This design was run with modified .lib files in place of the original ASAP7 PDK's. Gate delays, capacitances and power were changed (see the excerpt below), so these are not the results of the original ASAP7. The PDK's .lef, .gds and wire RC files are unchanged.

==> src/rtl/tile_acc_pkg.sv <==
// Shared types and width helpers for the tile accumulator.
package tile_acc_pkg;

  // Controller states; a column drain is a run of WRITE words driven by the word counter.
  typedef enum logic [1:0] {
    ST_IDLE   = 2'd0,
    ST_REDUCE = 2'd1,
    ST_WRITE  = 2'd2
  } state_e;

  localparam logic STORE_REDUCE = 1'b0;
  localparam logic STORE_DRAIN  = 1'b1;

  // Width of the cross-column sum: wide enough that adding every column cannot wrap.
  function automatic int unsigned sum_bw(input int unsigned acc_bw, input int unsigned arr_size);
    return acc_bw + $clog2(arr_size);
  endfunction

endpackage

==> src/rtl/acc_saturate.sv <==
// Signed narrowing of a wide value to the output word, with a flag when the value changed.
module acc_saturate #(
  parameter int unsigned IN_BW    = 42,
  parameter int unsigned OUT_BW   = 32,
  parameter bit          SATURATE = 1'b1
) (
  input  logic signed [IN_BW-1:0]  in_data,
  output logic        [OUT_BW-1:0] out_data,
  output logic                     changed
);

  logic [IN_BW-OUT_BW:0] upper;
  logic                  fits;

  // The value fits when every bit from the output sign bit upward is identical.
  assign upper = in_data[IN_BW-1:OUT_BW-1];
  assign fits  = (&upper) | ~(|upper);

  // Clamp to the signed output range or keep the low bits.
  always_comb begin
    out_data = in_data[OUT_BW-1:0];
    changed  = ~fits;
    if (SATURATE && !fits) begin
      out_data = in_data[IN_BW-1] ? {1'b1, {(OUT_BW-1){1'b0}}} : {1'b0, {(OUT_BW-1){1'b1}}};
    end
  end

endmodule

==> src/rtl/tile_accumulator.sv <==
// Per-column K-tile accumulator with ping-pong shadow and a backpressured output-buffer writer.
module tile_accumulator
  import tile_acc_pkg::*;
#(
  parameter int unsigned ARR_SIZE    = 4,
  parameter int unsigned VERTICAL_BW = 32,
  parameter int unsigned ACC_BW      = 40,
  parameter int unsigned OUT_BW      = 32,
  parameter int unsigned ADDR_BW     = 4,
  parameter bit          SATURATE    = 1'b1
) (
  input  logic                            clk,
  input  logic                            rst,
  input  logic                            acc_clear,
  input  logic                            in_valid,
  input  logic [ARR_SIZE*VERTICAL_BW-1:0] in_data,
  input  logic                            store_req,
  input  logic                            store_mode,
  input  logic [ADDR_BW-1:0]              store_addr,
  output logic                            store_ack,
  output logic                            busy,
  output logic                            ob_wr_en,
  output logic [ADDR_BW-1:0]              ob_wr_addr,
  output logic [OUT_BW-1:0]               ob_wr_data,
  input  logic                            ob_wr_ready,
  output logic                            overflow
);

  localparam int unsigned SUM_BW   = sum_bw(ACC_BW, ARR_SIZE);
  localparam int unsigned IDX_BW   = $clog2(ARR_SIZE);
  localparam logic [IDX_BW-1:0] LAST_IDX = IDX_BW'(ARR_SIZE - 1);

  state_e                     state_q, state_d;
  logic        [IDX_BW-1:0]   idx_q, idx_d;
  logic signed [SUM_BW-1:0]   sum_q, sum_d;
  logic                       mode_q, mode_d;
  logic                       wr_en_q, wr_en_d;
  logic        [ADDR_BW-1:0]  wr_addr_q, wr_addr_d;
  logic        [OUT_BW-1:0]   wr_data_q, wr_data_d;
  logic                       overflow_q, overflow_d;
  logic                       busy_q, busy_d;
  logic signed [ACC_BW-1:0]   acc_q [ARR_SIZE];
  logic signed [ACC_BW-1:0]   acc_d [ARR_SIZE];
  logic signed [ACC_BW-1:0]   shadow_q [ARR_SIZE];
  logic signed [ACC_BW-1:0]   shadow_d [ARR_SIZE];

  logic signed [ACC_BW-1:0]   beat_c [ARR_SIZE];
  logic signed [ACC_BW-1:0]   store_val_c [ARR_SIZE];
  logic                       accept_c;
  logic                       clr_c;
  logic        [IDX_BW-1:0]   idx_nxt_c;
  logic signed [SUM_BW-1:0]   red_sum_c;
  logic                       load_c;
  logic signed [SUM_BW-1:0]   conv_src_c;
  logic        [OUT_BW-1:0]   conv_data_c;
  logic                       conv_changed_c;

  assign accept_c  = store_req && (state_q == ST_IDLE) && !rst;
  assign clr_c     = acc_clear || accept_c;
  assign idx_nxt_c = IDX_BW'(idx_q + 1'b1);
  assign red_sum_c = sum_q + SUM_BW'(shadow_q[idx_q]);

  assign store_ack  = accept_c;
  assign busy       = busy_q;
  assign ob_wr_en   = wr_en_q;
  assign ob_wr_addr = wr_addr_q;
  assign ob_wr_data = wr_data_q;
  assign overflow   = overflow_q;

  // Sign-extend this cycle's beat and form the snapshot value that includes it.
  always_comb begin
    for (int k = 0; k < int'(ARR_SIZE); k++) begin
      beat_c[k]      = in_valid ? ACC_BW'(signed'(in_data[k*VERTICAL_BW +: VERTICAL_BW])) : '0;
      store_val_c[k] = acc_q[k] + beat_c[k];
    end
  end

  // Select the next word to present on the write port and whether one is loaded this cycle.
  always_comb begin
    load_c     = 1'b0;
    conv_src_c = '0;
    case (state_q)
      ST_IDLE: begin
        if (accept_c && store_mode == STORE_DRAIN) begin
          load_c     = 1'b1;
          conv_src_c = SUM_BW'(store_val_c[0]);
        end
      end
      ST_REDUCE: begin
        if (idx_q == LAST_IDX) begin
          load_c     = 1'b1;
          conv_src_c = red_sum_c;
        end
      end
      ST_WRITE: begin
        if (wr_en_q && ob_wr_ready && mode_q == STORE_DRAIN && idx_q != LAST_IDX) begin
          load_c     = 1'b1;
          conv_src_c = SUM_BW'(shadow_q[idx_nxt_c]);
        end
      end
      default: begin
        load_c = 1'b0;
      end
    endcase
  end

  acc_saturate #(
    .IN_BW    (SUM_BW),
    .OUT_BW   (OUT_BW),
    .SATURATE (SATURATE)
  ) u_sat (
    .in_data  (conv_src_c),
    .out_data (conv_data_c),
    .changed  (conv_changed_c)
  );

  // Next-state for accumulators, shadow, controller and registered write port.
  always_comb begin
    state_d    = state_q;
    idx_d      = idx_q;
    sum_d      = sum_q;
    mode_d     = mode_q;
    wr_en_d    = wr_en_q;
    wr_addr_d  = wr_addr_q;
    wr_data_d  = wr_data_q;
    overflow_d = acc_clear ? 1'b0 : overflow_q;
    for (int k = 0; k < int'(ARR_SIZE); k++) begin
      acc_d[k]    = (clr_c ? '0 : acc_q[k]) + beat_c[k];
      shadow_d[k] = shadow_q[k];
    end

    case (state_q)
      ST_IDLE: begin
        if (accept_c) begin
          for (int k = 0; k < int'(ARR_SIZE); k++) begin
            shadow_d[k] = store_val_c[k];
          end
          mode_d    = store_mode;
          idx_d     = '0;
          sum_d     = '0;
          wr_addr_d = store_addr;
          state_d   = (store_mode == STORE_DRAIN) ? ST_WRITE : ST_REDUCE;
        end
      end
      ST_REDUCE: begin
        sum_d = red_sum_c;
        if (idx_q == LAST_IDX) begin
          idx_d   = '0;
          state_d = ST_WRITE;
        end else begin
          idx_d = idx_nxt_c;
        end
      end
      ST_WRITE: begin
        if (wr_en_q && ob_wr_ready) begin
          if (mode_q == STORE_REDUCE || idx_q == LAST_IDX) begin
            state_d   = ST_IDLE;
            idx_d     = '0;
            wr_en_d   = 1'b0;
            wr_addr_d = '0;
            wr_data_d = '0;
          end else begin
            idx_d     = idx_nxt_c;
            wr_addr_d = ADDR_BW'(wr_addr_q + 1'b1);
          end
        end
      end
      default: begin
        state_d = ST_IDLE;
      end
    endcase

    if (load_c) begin
      wr_en_d    = 1'b1;
      wr_data_d  = conv_data_c;
      overflow_d = overflow_d | conv_changed_c;
    end
    busy_d = (state_d != ST_IDLE);
  end

  // State and output registers; reset abandons any in-flight store.
  always_ff @(posedge clk or posedge rst) begin
    if (rst) begin
      state_q    <= ST_IDLE;
      idx_q      <= '0;
      sum_q      <= '0;
      mode_q     <= STORE_REDUCE;
      wr_en_q    <= 1'b0;
      wr_addr_q  <= '0;
      wr_data_q  <= '0;
      overflow_q <= 1'b0;
      busy_q     <= 1'b0;
      for (int k = 0; k < int'(ARR_SIZE); k++) begin
        acc_q[k]    <= '0;
        shadow_q[k] <= '0;
      end
    end else begin
      state_q    <= state_d;
      idx_q      <= idx_d;
      sum_q      <= sum_d;
      mode_q     <= mode_d;
      wr_en_q    <= wr_en_d;
      wr_addr_q  <= wr_addr_d;
      wr_data_q  <= wr_data_d;
      overflow_q <= overflow_d;
      busy_q     <= busy_d;
      for (int k = 0; k < int'(ARR_SIZE); k++) begin
        acc_q[k]    <= acc_d[k];
        shadow_q[k] <= shadow_d[k];
      end
    end
  end

endmodule

==> config.mk <==
export PLATFORM = asap7
export DESIGN_NAME = tile_accumulator
export DESIGN_NICKNAME = d
export VERILOG_FILES = /design/src/rtl/tile_acc_pkg.sv /design/src/rtl/acc_saturate.sv /design/src/rtl/tile_accumulator.sv
export SDC_FILE = /design/constraint.sdc
export NUM_CORES = 2
export LEC_CHECK = 0
export BC_NLDM_LIB_FILES = /design/modified/asap7sc7p5t_AO_RVT_FF_nldm_211120.lib /design/modified/asap7sc7p5t_INVBUF_RVT_FF_nldm_220122.lib /design/modified/asap7sc7p5t_OA_RVT_FF_nldm_211120.lib /design/modified/asap7sc7p5t_SIMPLE_RVT_FF_nldm_211120.lib /design/modified/asap7sc7p5t_SEQ_RVT_FF_nldm_220123.lib
export BUFFER_PORTS_ARGS = -buffer_cell BUFx3_ASAP7_75t_R
export CAP_MARGIN = 30
export CORE_MARGIN = 1.5
export CORE_UTILIZATION = 64
export CORNER = BC
export CTS_CLUSTER_DIAMETER = 20
export DETAILED_ROUTE_END_ITERATION = 12
export PLACE_DENSITY_LB_ADDON = 0.2
export SKIP_CTS_REPAIR_TIMING = 1
export SLEW_MARGIN = 20
export SYNTH_ARGS = -nofsm -noshare
export SYNTH_HDL_FRONTEND = slang
export SYNTH_SLANG_ARGS = --single-unit
==> constraint.sdc <==
# times in ps, capacitances in fF
create_clock -name clk -period 1110 [get_ports clk]
set_input_delay 55.5 -clock clk [delete_from_list [all_inputs] [get_ports clk]]
set_output_delay 55.5 -clock clk [all_outputs]
set_load 0.5 [all_outputs]
==> asap7_excerpts/config.mk <==
# From asap7/config.mk (excerpt)
# A value set with ?= is a default, which the design's own settings replace.
export DONT_USE_CELLS          = *x1p*_ASAP7* *xp*_ASAP7*
export DONT_USE_CELLS          += SDF* ICG*
export MIN_ROUTING_LAYER       ?= M2
export MIN_CLK_ROUTING_LAYER   ?= M4
export MAX_ROUTING_LAYER       ?= M7
==> asap7_excerpts/tech.lef <==
# From asap7/lef/asap7_tech_1x_201209.lef (excerpt)
LAYER M2
  TYPE ROUTING ;
  DIRECTION HORIZONTAL ;
  WIDTH 0.018 ;
  PITCH 0.045 0.036 ;
END M2
LAYER M3
  TYPE ROUTING ;
  DIRECTION VERTICAL ;
  PITCH 0.036 ;
  WIDTH 0.018 ;
END M3
LAYER M4
  TYPE ROUTING ;
  DIRECTION HORIZONTAL ;
  PITCH 0.048 ;
  WIDTH 0.024 ;
END M4
LAYER M5
  TYPE ROUTING ;
  DIRECTION VERTICAL ;
  PITCH 0.048 ;
  WIDTH 0.024 ;
END M5
LAYER M6
  TYPE ROUTING ;
  DIRECTION HORIZONTAL ;
  PITCH 0.064 ;
  WIDTH 0.032 ;
END M6
LAYER M7
  TYPE ROUTING ;
  DIRECTION VERTICAL ;
  PITCH 0.064 ;
  WIDTH 0.032 ;
  TYPE ROUTING ;
  DIRECTION VERTICAL ;
END M7
# From asap7/lef/asap7sc7p5t_28_R_1x_220121a.lef (excerpt)
SITE asap7sc7p5t
  CLASS CORE ;
  SIZE 0.054 BY 0.270 ;
END asap7sc7p5t
==> asap7_excerpts/setRC.tcl <==
# From asap7/setRC.tcl (excerpt)
# Resistance in kohm and capacitance in fF, per um of wire. Final timing uses extracted values instead.
set_layer_rc -layer M2 -resistance 4.62311E-02 -capacitance 1.84542E-01
set_layer_rc -layer M3 -resistance 3.63251E-02 -capacitance 1.53955E-01
set_layer_rc -layer M4 -resistance 2.03083E-02 -capacitance 1.89434E-01
set_layer_rc -layer M5 -resistance 1.93005E-02 -capacitance 1.71593E-01
set_layer_rc -layer M6 -resistance 1.18619E-02 -capacitance 1.76146E-01
set_layer_rc -layer M7 -resistance 1.25311E-02 -capacitance 1.47030E-01
set_wire_rc -signal -resistance 3.23151E-02 -capacitance 1.73323E-01
set_wire_rc -clock -resistance 5.13971E-02 -capacitance 1.44549E-01
==> asap7_excerpts/modified/cells.lib <==
/* Modified .lib (not the original ASAP7 values) */
/* Excerpt of the modified library that the flow read. It holds, for a selection of cell families,
   the type with the most instances after synthesis. Some cells of the worst setup path after layout
   are included. Delay tables are given for some arcs of that path, cut to the rows and columns near
   its slews and loads. Where several tables fit an arc's edges, the slowest sets its delay; tables
   that set no delay on this path are left out. The other tables are samples, cut to their first
   index points. Units and nominal conditions, the same in each file, are given once. Everything
   else is left out. */
/* /design/modified/asap7sc7p5t_AO_RVT_FF_nldm_211120.lib (modified) */
library (asap7sc7p5t_AO_RVT_FF_nldm_211120) {
  delay_model : table_lookup;
  capacitive_load_unit (1,ff);
  leakage_power_unit : "1pW";
  time_unit : "1ps";
  voltage_unit : "1V";
  nom_voltage : 0.77;
  lu_table_template (delay_template_7x7_x1) {
    variable_1 : input_net_transition;
    variable_2 : total_output_net_capacitance;
  }
  cell (AO21x1_ASAP7_75t_R) {
    area : 0.08748;
    leakage_power () {
      value : 45.1083;
    }
    pin (Y) {
      direction : output;
      function : "(A1 * A2) + (B)";
      max_capacitance : 46.08;
    }
    pin (A1) {
      direction : input;
      capacitance : 0.620008;
    }
    pin (A2) {
      direction : input;
      capacitance : 0.634173;
    }
    pin (B) {
      direction : input;
      capacitance : 0.634463;
    }
  }
  cell (AO32x1_ASAP7_75t_R) {
    area : 0.11664;
    pin (Y) {
      direction : output;
      function : "(A1 * A2 * A3) + (B1 * B2)";
      max_capacitance : 46.08;
      timing () {
        related_pin : "A3";
        timing_sense : positive_unate;
        timing_type : combinational;
        when : "(A1 * A2 * B1 * !B2)";
        cell_rise (delay_template_7x7_x1) {
          index_1 ("5, 10, 20, 40");
          index_2 ("1.44, 2.88, 5.76");
          values ( \
            "12.1858, 14.9641, 19.9354", \
            "12.6404, 15.4185, 20.3904", \
            "13.4097, 16.1961, 21.1774", \
            "14.5842, 17.4124, 22.4505" \
          );
        }
      }
    }
    pin (A1) {
      direction : input;
      capacitance : 0.555933;
    }
    pin (A2) {
      direction : input;
      capacitance : 0.469737;
    }
    pin (A3) {
      direction : input;
      capacitance : 0.517448;
    }
    pin (B1) {
      direction : input;
      capacitance : 0.485909;
    }
    pin (B2) {
      direction : input;
      capacitance : 0.443089;
    }
  }
}
/* /design/modified/asap7sc7p5t_INVBUF_RVT_FF_nldm_220122.lib (modified) */
library (asap7sc7p5t_INVBUF_RVT_FF_nldm_211120) {
  lu_table_template (delay_template_7x7_x1) {
    variable_1 : input_net_transition;
    variable_2 : total_output_net_capacitance;
  }
  cell (BUFx2_ASAP7_75t_R) {
    area : 0.0729;
    leakage_power () {
      value : 40.0102;
    }
    pin (Y) {
      direction : output;
      function : "A";
      max_capacitance : 92.16;
    }
    pin (A) {
      direction : input;
      capacitance : 0.473174;
    }
  }
  cell (BUFx6f_ASAP7_75t_R) {
    area : 0.1458;
    pin (Y) {
      direction : output;
      function : "A";
      max_capacitance : 184.32;
      timing () {
        related_pin : "A";
        timing_sense : positive_unate;
        timing_type : combinational;
        cell_fall (delay_template_7x7_x1) {
          index_1 ("5, 10, 20, 40, 80, 160, 320");
          index_2 ("46.08, 92.16, 184.32");
          values ( \
            "30.7433, 49.3364, 86.4306", \
            "32.4778, 51.0713, 88.1619", \
            "35.6111, 54.2066, 91.3051", \
            "40.4744, 59.0671, 96.1011", \
            "47.3745, 66.0159, 103.026", \
            "56.9714, 75.4942, 112.507", \
            "71.1642, 89.7594, 126.75" \
          );
        }
      }
    }
    pin (A) {
      direction : input;
      capacitance : 1.09319;
    }
  }
  cell (INVx1_ASAP7_75t_R) {
    area : 0.04374;
    leakage_power () {
      value : 13.6988;
    }
    pin (Y) {
      direction : output;
      function : "!A";
      max_capacitance : 46.08;
      timing () {
        related_pin : "A";
        timing_sense : negative_unate;
        timing_type : combinational;
        cell_rise (delay_template_7x7_x1) {
          index_1 ("5, 10");
          index_2 ("0.72, 1.44");
          values ( \
            "4.16993, 5.75549", \
            "5.35659, 7.10565" \
          );
        }
      }
    }
    pin (A) {
      direction : input;
      capacitance : 0.560647;
    }
  }
}
/* /design/modified/asap7sc7p5t_OA_RVT_FF_nldm_211120.lib (modified) */
library (asap7sc7p5t_OA_RVT_FF_nldm_211120) {
  lu_table_template (delay_template_7x7_x1) {
    variable_1 : input_net_transition;
    variable_2 : total_output_net_capacitance;
  }
  cell (OA21x2_ASAP7_75t_R) {
    area : 0.10206;
    leakage_power () {
      value : 53.2769;
    }
    pin (Y) {
      direction : output;
      function : "(A1 * B) + (A2 * B)";
      max_capacitance : 92.16;
      timing () {
        related_pin : "A1";
        timing_sense : positive_unate;
        timing_type : combinational;
        cell_rise (delay_template_7x7_x1) {
          index_1 ("5, 10");
          index_2 ("1.44, 2.88, 5.76");
          values ( \
            "10.0993, 11.7333, 14.5323", \
            "11.0429, 12.6774, 15.4742" \
          );
        }
      }
    }
    pin (A1) {
      direction : input;
      capacitance : 0.680193;
    }
    pin (A2) {
      direction : input;
      capacitance : 0.713339;
    }
    pin (B) {
      direction : input;
      capacitance : 0.699953;
    }
  }
}
/* /design/modified/asap7sc7p5t_SIMPLE_RVT_FF_nldm_211120.lib (modified) */
library (asap7sc7p5t_SIMPLE_RVT_FF_nldm_250407) {
  lu_table_template (delay_template_7x7) {
    variable_1 : input_net_transition;
    variable_2 : total_output_net_capacitance;
  }
  power_lut_template (power_template_7x7) {
    variable_1 : input_transition_time;
    variable_2 : total_output_net_capacitance;
  }
  cell (AND2x2_ASAP7_75t_R) {
    area : 0.08748;
    cell_leakage_power : 62.1449;
    leakage_power () {
      value : 62.1449;
    }
    pin (Y) {
      direction : output;
      function : "(A * B)";
      max_capacitance : 92.16;
      timing () {
        related_pin : "A";
        timing_sense : positive_unate;
        timing_type : combinational;
        cell_rise (delay_template_7x7) {
          index_1 ("40, 80, 160");
          index_2 ("2.88, 5.76");
          values ( \
            "12.1322, 14.5159", \
            "14.0071, 16.4253", \
            "16.2147, 18.7021" \
          );
        }
      }
      internal_power () {
        related_pin : "B";
        rise_power (power_template_7x7) {
          index_1 ("5, 10");
          index_2 ("1.44, 2.88, 5.76");
          values ( \
            "0.577474, 0.596758, 0.615319", \
            "0.568742, 0.585598, 0.606037" \
          );
        }
      }
    }
    pin (A) {
      direction : input;
      capacitance : 0.458077;
    }
    pin (B) {
      direction : input;
      capacitance : 0.467379;
    }
  }
  cell (AND3x1_ASAP7_75t_R) {
    area : 0.08748;
    pin (Y) {
      direction : output;
      function : "(A * B * C)";
      max_capacitance : 46.08;
      timing () {
        related_pin : "C";
        timing_sense : positive_unate;
        timing_type : combinational;
        cell_rise (delay_template_7x7) {
          index_1 ("10, 20");
          index_2 ("0.72, 1.44");
          values ( \
            "9.61416, 11.0183", \
            "10.2614, 11.6703" \
          );
        }
      }
    }
    pin (A) {
      direction : input;
      capacitance : 0.529191;
    }
    pin (B) {
      direction : input;
      capacitance : 0.496082;
    }
    pin (C) {
      direction : input;
      capacitance : 0.522788;
    }
  }
  cell (MAJx2_ASAP7_75t_R) {
    area : 0.13122;
    cell_leakage_power : 58.2485;
    leakage_power () {
      value : 58.2485;
    }
    pin (Y) {
      direction : output;
      function : "(A * B) + (A * C) + (B * C)";
      max_capacitance : 92.16;
      timing () {
        related_pin : "A";
        timing_sense : positive_unate;
        timing_type : combinational;
        cell_rise (delay_template_7x7) {
          index_1 ("5, 10, 20");
          index_2 ("1.44, 2.88");
          values ( \
            "16.9133, 19.53", \
            "18.3832, 20.9959", \
            "21.291, 23.8959" \
          );
        }
      }
    }
    pin (A) {
      direction : input;
      capacitance : 0.501668;
    }
    pin (B) {
      direction : input;
      capacitance : 0.950532;
    }
    pin (C) {
      direction : input;
      capacitance : 0.818566;
    }
  }
  cell (NAND2x1_ASAP7_75t_R) {
    area : 0.08748;
    cell_leakage_power : 56.9578;
    leakage_power () {
      value : 56.9578;
    }
    pin (Y) {
      direction : output;
      function : "(!A) + (!B)";
      max_capacitance : 46.08;
    }
    pin (A) {
      direction : input;
      capacitance : 1.12214;
    }
    pin (B) {
      direction : input;
      capacitance : 1.12377;
    }
  }
  cell (NAND3x1_ASAP7_75t_R) {
    area : 0.16038;
    pin (Y) {
      direction : output;
      function : "(!A) + (!B) + (!C)";
      max_capacitance : 46.08;
      timing () {
        related_pin : "A";
        timing_sense : negative_unate;
        timing_type : combinational;
        cell_rise (delay_template_7x7) {
          index_1 ("10, 20, 40");
          index_2 ("0.72, 1.44, 2.88");
          values ( \
            "8.20525, 10.1842, 14.0222", \
            "10.5204, 13.0349, 17.1167", \
            "13.8895, 17.1479, 22.4471" \
          );
        }
      }
    }
    pin (A) {
      direction : input;
      capacitance : 1.47751;
    }
    pin (B) {
      direction : input;
      capacitance : 1.43724;
    }
    pin (C) {
      direction : input;
      capacitance : 1.38675;
    }
  }
  cell (NOR2x1_ASAP7_75t_R) {
    area : 0.08748;
    cell_leakage_power : 36.2396;
    leakage_power () {
      value : 36.2396;
    }
    pin (Y) {
      direction : output;
      function : "(!A * !B)";
      max_capacitance : 46.08;
      timing () {
        related_pin : "B";
        timing_sense : negative_unate;
        timing_type : combinational;
        cell_fall (delay_template_7x7) {
          index_1 ("5, 10");
          index_2 ("1.44, 2.88");
          values ( \
            "4.32515, 6.30477", \
            "5.17122, 7.17014" \
          );
        }
      }
    }
    pin (A) {
      direction : input;
      capacitance : 0.936918;
    }
    pin (B) {
      direction : input;
      capacitance : 0.949603;
    }
  }
  cell (OR3x1_ASAP7_75t_R) {
    area : 0.08748;
    cell_leakage_power : 56.0612;
    leakage_power () {
      value : 56.0612;
    }
    pin (Y) {
      direction : output;
      function : "(A) + (B) + (C)";
      max_capacitance : 46.08;
    }
    pin (A) {
      direction : input;
      capacitance : 0.503345;
    }
    pin (B) {
      direction : input;
      capacitance : 0.472154;
    }
    pin (C) {
      direction : input;
      capacitance : 0.497626;
    }
  }
  cell (OR4x1_ASAP7_75t_R) {
    area : 0.10206;
    pin (Y) {
      direction : output;
      function : "(A) + (B) + (C) + (D)";
      max_capacitance : 46.08;
      timing () {
        related_pin : "D";
        timing_sense : positive_unate;
        timing_type : combinational;
        cell_fall (delay_template_7x7) {
          index_1 ("10, 20, 40");
          index_2 ("1.44, 2.88");
          values ( \
            "25.0673, 29.111", \
            "26.3694, 30.413", \
            "28.4659, 32.5678" \
          );
        }
      }
    }
    pin (A) {
      direction : input;
      capacitance : 0.505836;
    }
    pin (B) {
      direction : input;
      capacitance : 0.472507;
    }
    pin (C) {
      direction : input;
      capacitance : 0.471497;
    }
    pin (D) {
      direction : input;
      capacitance : 0.485441;
    }
  }
  cell (TIEHIx1_ASAP7_75t_R) {
    area : 0.04374;
    cell_leakage_power : 0.397829;
    leakage_power () {
      value : 0.397829;
    }
    pin (H) {
      direction : output;
      function : "1";
    }
  }
  cell (XNOR2x2_ASAP7_75t_R) {
    area : 0.16038;
    cell_leakage_power : 129.667;
    leakage_power () {
      value : 129.667;
    }
    pin (Y) {
      direction : output;
      function : "(A * B) + (!A * !B)";
      max_capacitance : 92.16;
      timing () {
        related_pin : "A";
        timing_sense : non_unate;
        timing_type : combinational;
        cell_rise (delay_template_7x7) {
          index_1 ("5, 10, 20");
          index_2 ("1.44, 2.88");
          values ( \
            "13.4779, 14.9518", \
            "14.229, 15.7063", \
            "15.5434, 17.0188" \
          );
        }
      }
      internal_power () {
        related_pin : "B";
        rise_power (power_template_7x7) {
          index_1 ("5, 10, 20");
          index_2 ("1.44, 2.88, 5.76");
          values ( \
            "1.75533, 1.78303, 1.80654", \
            "1.73856, 1.7646, 1.78955", \
            "1.72839, 1.75496, 1.78014" \
          );
        }
      }
    }
    pin (A) {
      direction : input;
      capacitance : 0.876614;
    }
    pin (B) {
      direction : input;
      capacitance : 0.821615;
    }
  }
}
/* /design/modified/asap7sc7p5t_SEQ_RVT_FF_nldm_220123.lib (modified) */
library (asap7sc7p5t_SEQ_RVT_FF_nldm_220123) {
  lu_table_template (delay_template_7x7) {
    variable_1 : input_net_transition;
    variable_2 : total_output_net_capacitance;
  }
  power_lut_template (passive_power_template_7x1) {
    variable_1 : input_transition_time;
  }
  cell (DFFASRHQNx1_ASAP7_75t_R) {
    area : 0.37908;
    leakage_power () {
      value : 165.884;
    }
    pin (QN) {
      direction : output;
      function : "IQN";
      max_capacitance : 46.08;
      timing () {
        related_pin : "CLK";
        timing_sense : non_unate;
        timing_type : rising_edge;
        cell_rise (delay_template_7x7) {
          index_1 ("5, 10");
          index_2 ("0.72, 1.44");
          values ( \
            "25.1219, 27.5235", \
            "26.1521, 28.5607" \
          );
        }
      }
    }
    pin (CLK) {
      direction : input;
      capacitance : 0.382396;
      internal_power () {
        when : "(!D * !RESETN * !SETN * !QN)";
        rise_power (passive_power_template_7x1) {
          index_1 ("5, 10");
          values ( \
            "0.458265, 0.451634" \
          );
        }
      }
    }
    pin (D) {
      direction : input;
      capacitance : 0.473806;
    }
    pin (RESETN) {
      direction : input;
      capacitance : 0.610211;
    }
    pin (SETN) {
      direction : input;
      capacitance : 0.88499;
    }
    ff (IQN,IQNN) {
      clear : "!SETN";
      clocked_on : "CLK";
      next_state : "!D";
      preset : "!RESETN";
    }
  }
}
# results with the modified .lib
# Cells and area after synthesis, for the excerpt's cell types
[synth_cells_by_type]
columns = ["lib_cell", "count", "total_area_um2"]
rows = [
  ["AND2x2", 657, 57.474],
  ["AO21x1", 593, 51.876],
  ["XNOR2x2", 449, 72.011],
  ["DFFASRHQNx1", 406, 153.906],
  ["INVx1", 390, 17.059],
  ["NAND2x1", 346, 30.268],
  ["BUFx2", 294, 21.433],
  ["OA21x2", 263, 26.842],
  ["NOR2x1", 217, 18.983],
  ["AND3x1", 200, 17.496],
  ["AO32x1", 157, 18.312],
  ["OR3x1", 112, 9.798],
  ["MAJx2", 57, 7.480],
  ["OR4x1", 37, 3.776],
  ["BUFx6f", 9, 1.312],
  ["NAND3x1", 6, 0.962],
  ["TIEHIx1", 1, 0.044],
  ["types not in the excerpt (29)", 1062, 141.732],
  ["all cells", 5256, 650.764],
]

# Cell delays on the worst setup path of the routed design
# Extracted parasitics: loads include the wires, and delays are computed at the effective capacitance, not at the whole load.
[layout_path_start]
path_kind = "input -> register"
input_arrival_ps = 55.5
[layout_path_arcs]
columns = ["lib_cell", "pins", "edge_in_out", "input_wire_delay_ps", "input_slew_ps", "load_fF", "cell_delay_ps"]
rows = [
  ["BUFx6f", "A to Y", "fall to fall", 0.1, 0.3, 113.54, 30.3],
  ["BUFx6f", "A to Y", "fall to fall", 55.2, 195.5, 105.68, 50.6],
  ["BUFx6f", "A to Y", "fall to fall", 63.7, 218.1, 87.65, 51.3],
  ["NAND2x1", "A to Y", "fall to rise", 83.6, 262.7, 17.29, 117.1],
  ["AND2x2", "A to Y", "rise to rise", 1.3, 158.3, 3.85, 16.8],
  ["AO32x1", "A3 to Y", "rise to rise", 0.4, 10.9, 2.39, 14.5],
  ["AO32x1", "B2 to Y", "rise to rise", 0.2, 12.7, 1.34, 12.6],
  ["AND3x1", "C to Y", "rise to rise", 0.2, 10.6, 1.06, 10.3],
  ["NOR2x1", "B to Y", "rise to fall", 0.1, 7.8, 2.62, 6.3],
  ["OR4x1", "D to Y", "fall to fall", 0.4, 10.2, 1.65, 25.6],
  ["NAND3x1", "A to Y", "fall to rise", 0.2, 15.2, 0.60, 9.0],
  ["OR4x1", "D to Y", "rise to rise", 0.0, 13.9, 0.61, 11.5],
]
[layout_capture]
arrival_ps = 616.8
required_ps = 1172.7
slack_ps = 555.8

# results with the modified .lib
==> flow_summary.yaml <==
status:
  run_status: "finished with violations"
  violations: "max-slew violations"
sta:
  fmax_mhz: 1800
  worst_pin_slew_ps: 353
  layout_skew_ps: 10.4
  slew_violations: 72
  timing.max_slew.rel_slack: -0.103
  report.final.hold_viol_count: 0
  period_needed_ps: 554
  setup_tns_ps: 0
  setup_repair_after_global_routing_missed_its_margin: "false"
  fin_crit_sh: 0.499
  setup_viol_count_final: 0
  finalWorstSetupSlack_ps: 556
die:
  design.portCount: 179
  placeableCoreArea_mm2: 0.00101
  dieHeight_um: 34.9
  rows: 117
  die_area_mm2: 0.00122
  dieWidth_um: 34.9
  floorplan.initialDensity: 0.647
cts:
  worst_skew_pair.late_latency_ps: 78
  cts.reportedPaths.clkPinSlew_ps: 12
  clock_buffer_count_from_cts: 26
  clock_tree_from_tritoncts: "built"
  ctsLongestPathBuffers: 3
  cts-root-buf: "BUFx8"
  clock_sink_count: 406
  cts_max_level: 1
layout:
  stdcell_area_um2: 684
  multi_input_combinational_cell_area_um2: 455
  final-seq-area_um2: 154
  finalNetCount: 5726
  syn2layout_area_growth_pct: 5.14
  layout.filler_cells: 5484
  final_cell_mix: "657 x AND2x2, 593 x AO21x1, 449 x XNOR2x2"
  n_antenna_cell: 0
  layout.cells.most_common: "AND2x2"
  share_of_post_route_cells_with_drive_strength_above_1: 0.413
setup_path:
  path_max_fanout: 135
  worstPathRequired_ps: 1173
  timing.critical_path.to_type: "flop"
  criticalPathCategory: "input port to flop"
  arrival_ps: 617
  startpoint_types: "input port"
yosys:
  synth_top_cell_area_share: 0.237
  ys.warnings.count: 1
  synth.yosys.seq_area_share: 0.237
  synth_flop_cell: "DFFASRHQNx1"
  ys_seq_elements: 406
  async_reset_ff_frac: 1.00
  syn-instance-count: 5256
  synthTopCellsByArea: "DFFASRHQNx1 24%, XNOR2x2 11%, AND2x2 8.8%"
  cell_accounting_for_the_most_synthesized_area: "DFFASRHQNx1"
  yosys.cell_types.count: 46
  per_instance_average_area_after_synthesis_um2: 0.124
  syn_area_um2: 651
grt:
  grt_max_degree: 136
  total_grt_usage: 0.150
  grt.overflow.total: 0
  grt_pass1_vias: 43300
  grt_pass1_wl_mm: 24.0
placement:
  post-dp-hpwl_mm: 12.2
  place_congestion: 0.636
  io_buffers: 178
  place_worst_setup_slack_ps: 588
  placed_area_um2: 671
drt:
  detail_route.wl_per_cell_um: 2.72
  num_vias: 51300
  via_density_per_instance: 8.69
  drt-initial-drc-count: 1703
  route.antenna.remaining_nets: 0
  detail_route.drc_violations: 0
  totalWireLength_mm: 16.0
  drt_pass1_iterations: 5
min_path:
  path_category_of_the_worst_min_delay_check: "input port to flop"
pwr:
  static-leakage-power_nw: 303
  power_density_mw_per_mm2: 7400
  power.ir.vdd_worst_mv: 3.50
job:
  maxCapViolations: 0
[cells in the mapped netlist (3+ instances only)]
cell and n:
OA211x2 253, AND5x1 12, OAI22x1 16, OR2x2 94, AO31x2 16, OA22x2 10
BUFx6f 9, AOI22x1 34, BUFx4f 3, INVx1 390, AOI221x1 8, AO221x1 83
AND4x1 66, DFFASRHQNx1 406, NOR3x1 10, OA21x2 263, AND3x1 200, NOR2x1 217
AO32x1 157, AOI211x1 15, AO211x2 19, AND2x2 657, NAND3x1 6, AO22x1 30
AO21x1 593, OAI21x1 97, OR5x1 9, BUFx3 13, OR3x1 112, XNOR2x2 449
NAND2x1 346, AO222x2 26, OA221x2 3, MAJx2 57, OA31x2 10, OR4x1 37
BUFx2 294, XOR2x2 179, AOI21x1 45, BUFx12f 3
[critical path, stage by stage]
cell     delay (ps)
BUFx6f           30
BUFx6f           51
BUFx6f           51
NAND2x1         117
AND2x2           17
AO32x1           14
AO32x1           13
AND3x1           10
NOR2x1            6
OR4x1            26
NAND3x1           9
OR4x1            12
[path summary, 6_finish.rpt]
kind / start / to / slack (ps) / depth (start not counted)
worst max-delay path: in_valid / acc_q[117] / 556 / 12
worst min-delay path: in_data[32] / acc_q[80] / 4 / 3
worst max register to register: state_q[1] / acc_q[116] / 585 / 17
worst min register to register: overflow / overflow / 26 / 1
max in group asynchronous: rst / sum_q[32] / 954 / 3
min in group asynchronous: rst / acc_q[48] / 7 / 2
[sequential cells by signal (all words and copies together), names as in the netlist]
register,flops
ob_wr_data,32
state_q,2
shadow_q,160
mode_q,1
busy,1
ob_wr_addr,4
overflow,1
ob_wr_en,1
sum_q,42
acc_q,160
idx_q,2
[per-stage QoR]
| step | utilization | hold WS [ps] | total power, mW | instances |
|---|---|---|---|---|
| after detailed placement | 0.667 | 25.1 | 4.61 | 5832 |
| after global placement | 0.666 | 24.8 | 4.58 | 5828 |
| after floorplan | - | 24.0 | 4.25 | 5661 |
| after global routing | 0.680 | 0.0534 | 5.19 | 5900 |
| after CTS | 0.678 | -16.0 | 5.01 | 5880 |
| final | 0.680 | 3.66 | 5.06 | 5900 |
[layout make-up]
| class | count | area share |
|---|---|---|
| clock inverter | 14 | 0.00188 |
| tie | 406 | 0.0260 |
| tap | 293 | 0.0125 |
| inverter | 392 | 0.0252 |
| clock buffer | 34 | 0.0143 |
| timing repair buffer | 220 | 0.0307 |
| sequential | 406 | 0.225 |
| multi-input combinational | 4135 | 0.665 |
[power breakdown]
group          total, mW  internal (mW)  switching (mW)
sequential          1.40           1.15           0.247
clock              0.408          0.216           0.192
combinational       3.25           1.78            1.47
total               5.06           3.15            1.91
[per-layer routing]
layer	routed length (µm)	part of all wire	GRT usage
M5	331	0.021	0.0204
M3	7700	0.48	0.299
M4	2510	0.16	0.0452
M2	5500	0.34	0.370
M6	4	0.00025	0
M7	10	0.00062	0.000863
[cells by family (layout without fill, tap and decap cells)]
group                      Yosys count  in the layout  share of synthesized area
and+or+nand+nor                   1767           1767                      0.243
AOI/OAI and AO/OA                 1683           1683                      0.290
buffers and inverters              714            660                     0.0648
adders and majority gates           57             57                     0.0115
other                                1            406                  0.0000672
xor gates and xnor gates           628            628                      0.155
DFF                                406            406                      0.237
No activity file was read; power rests on OpenSTA's default activity.
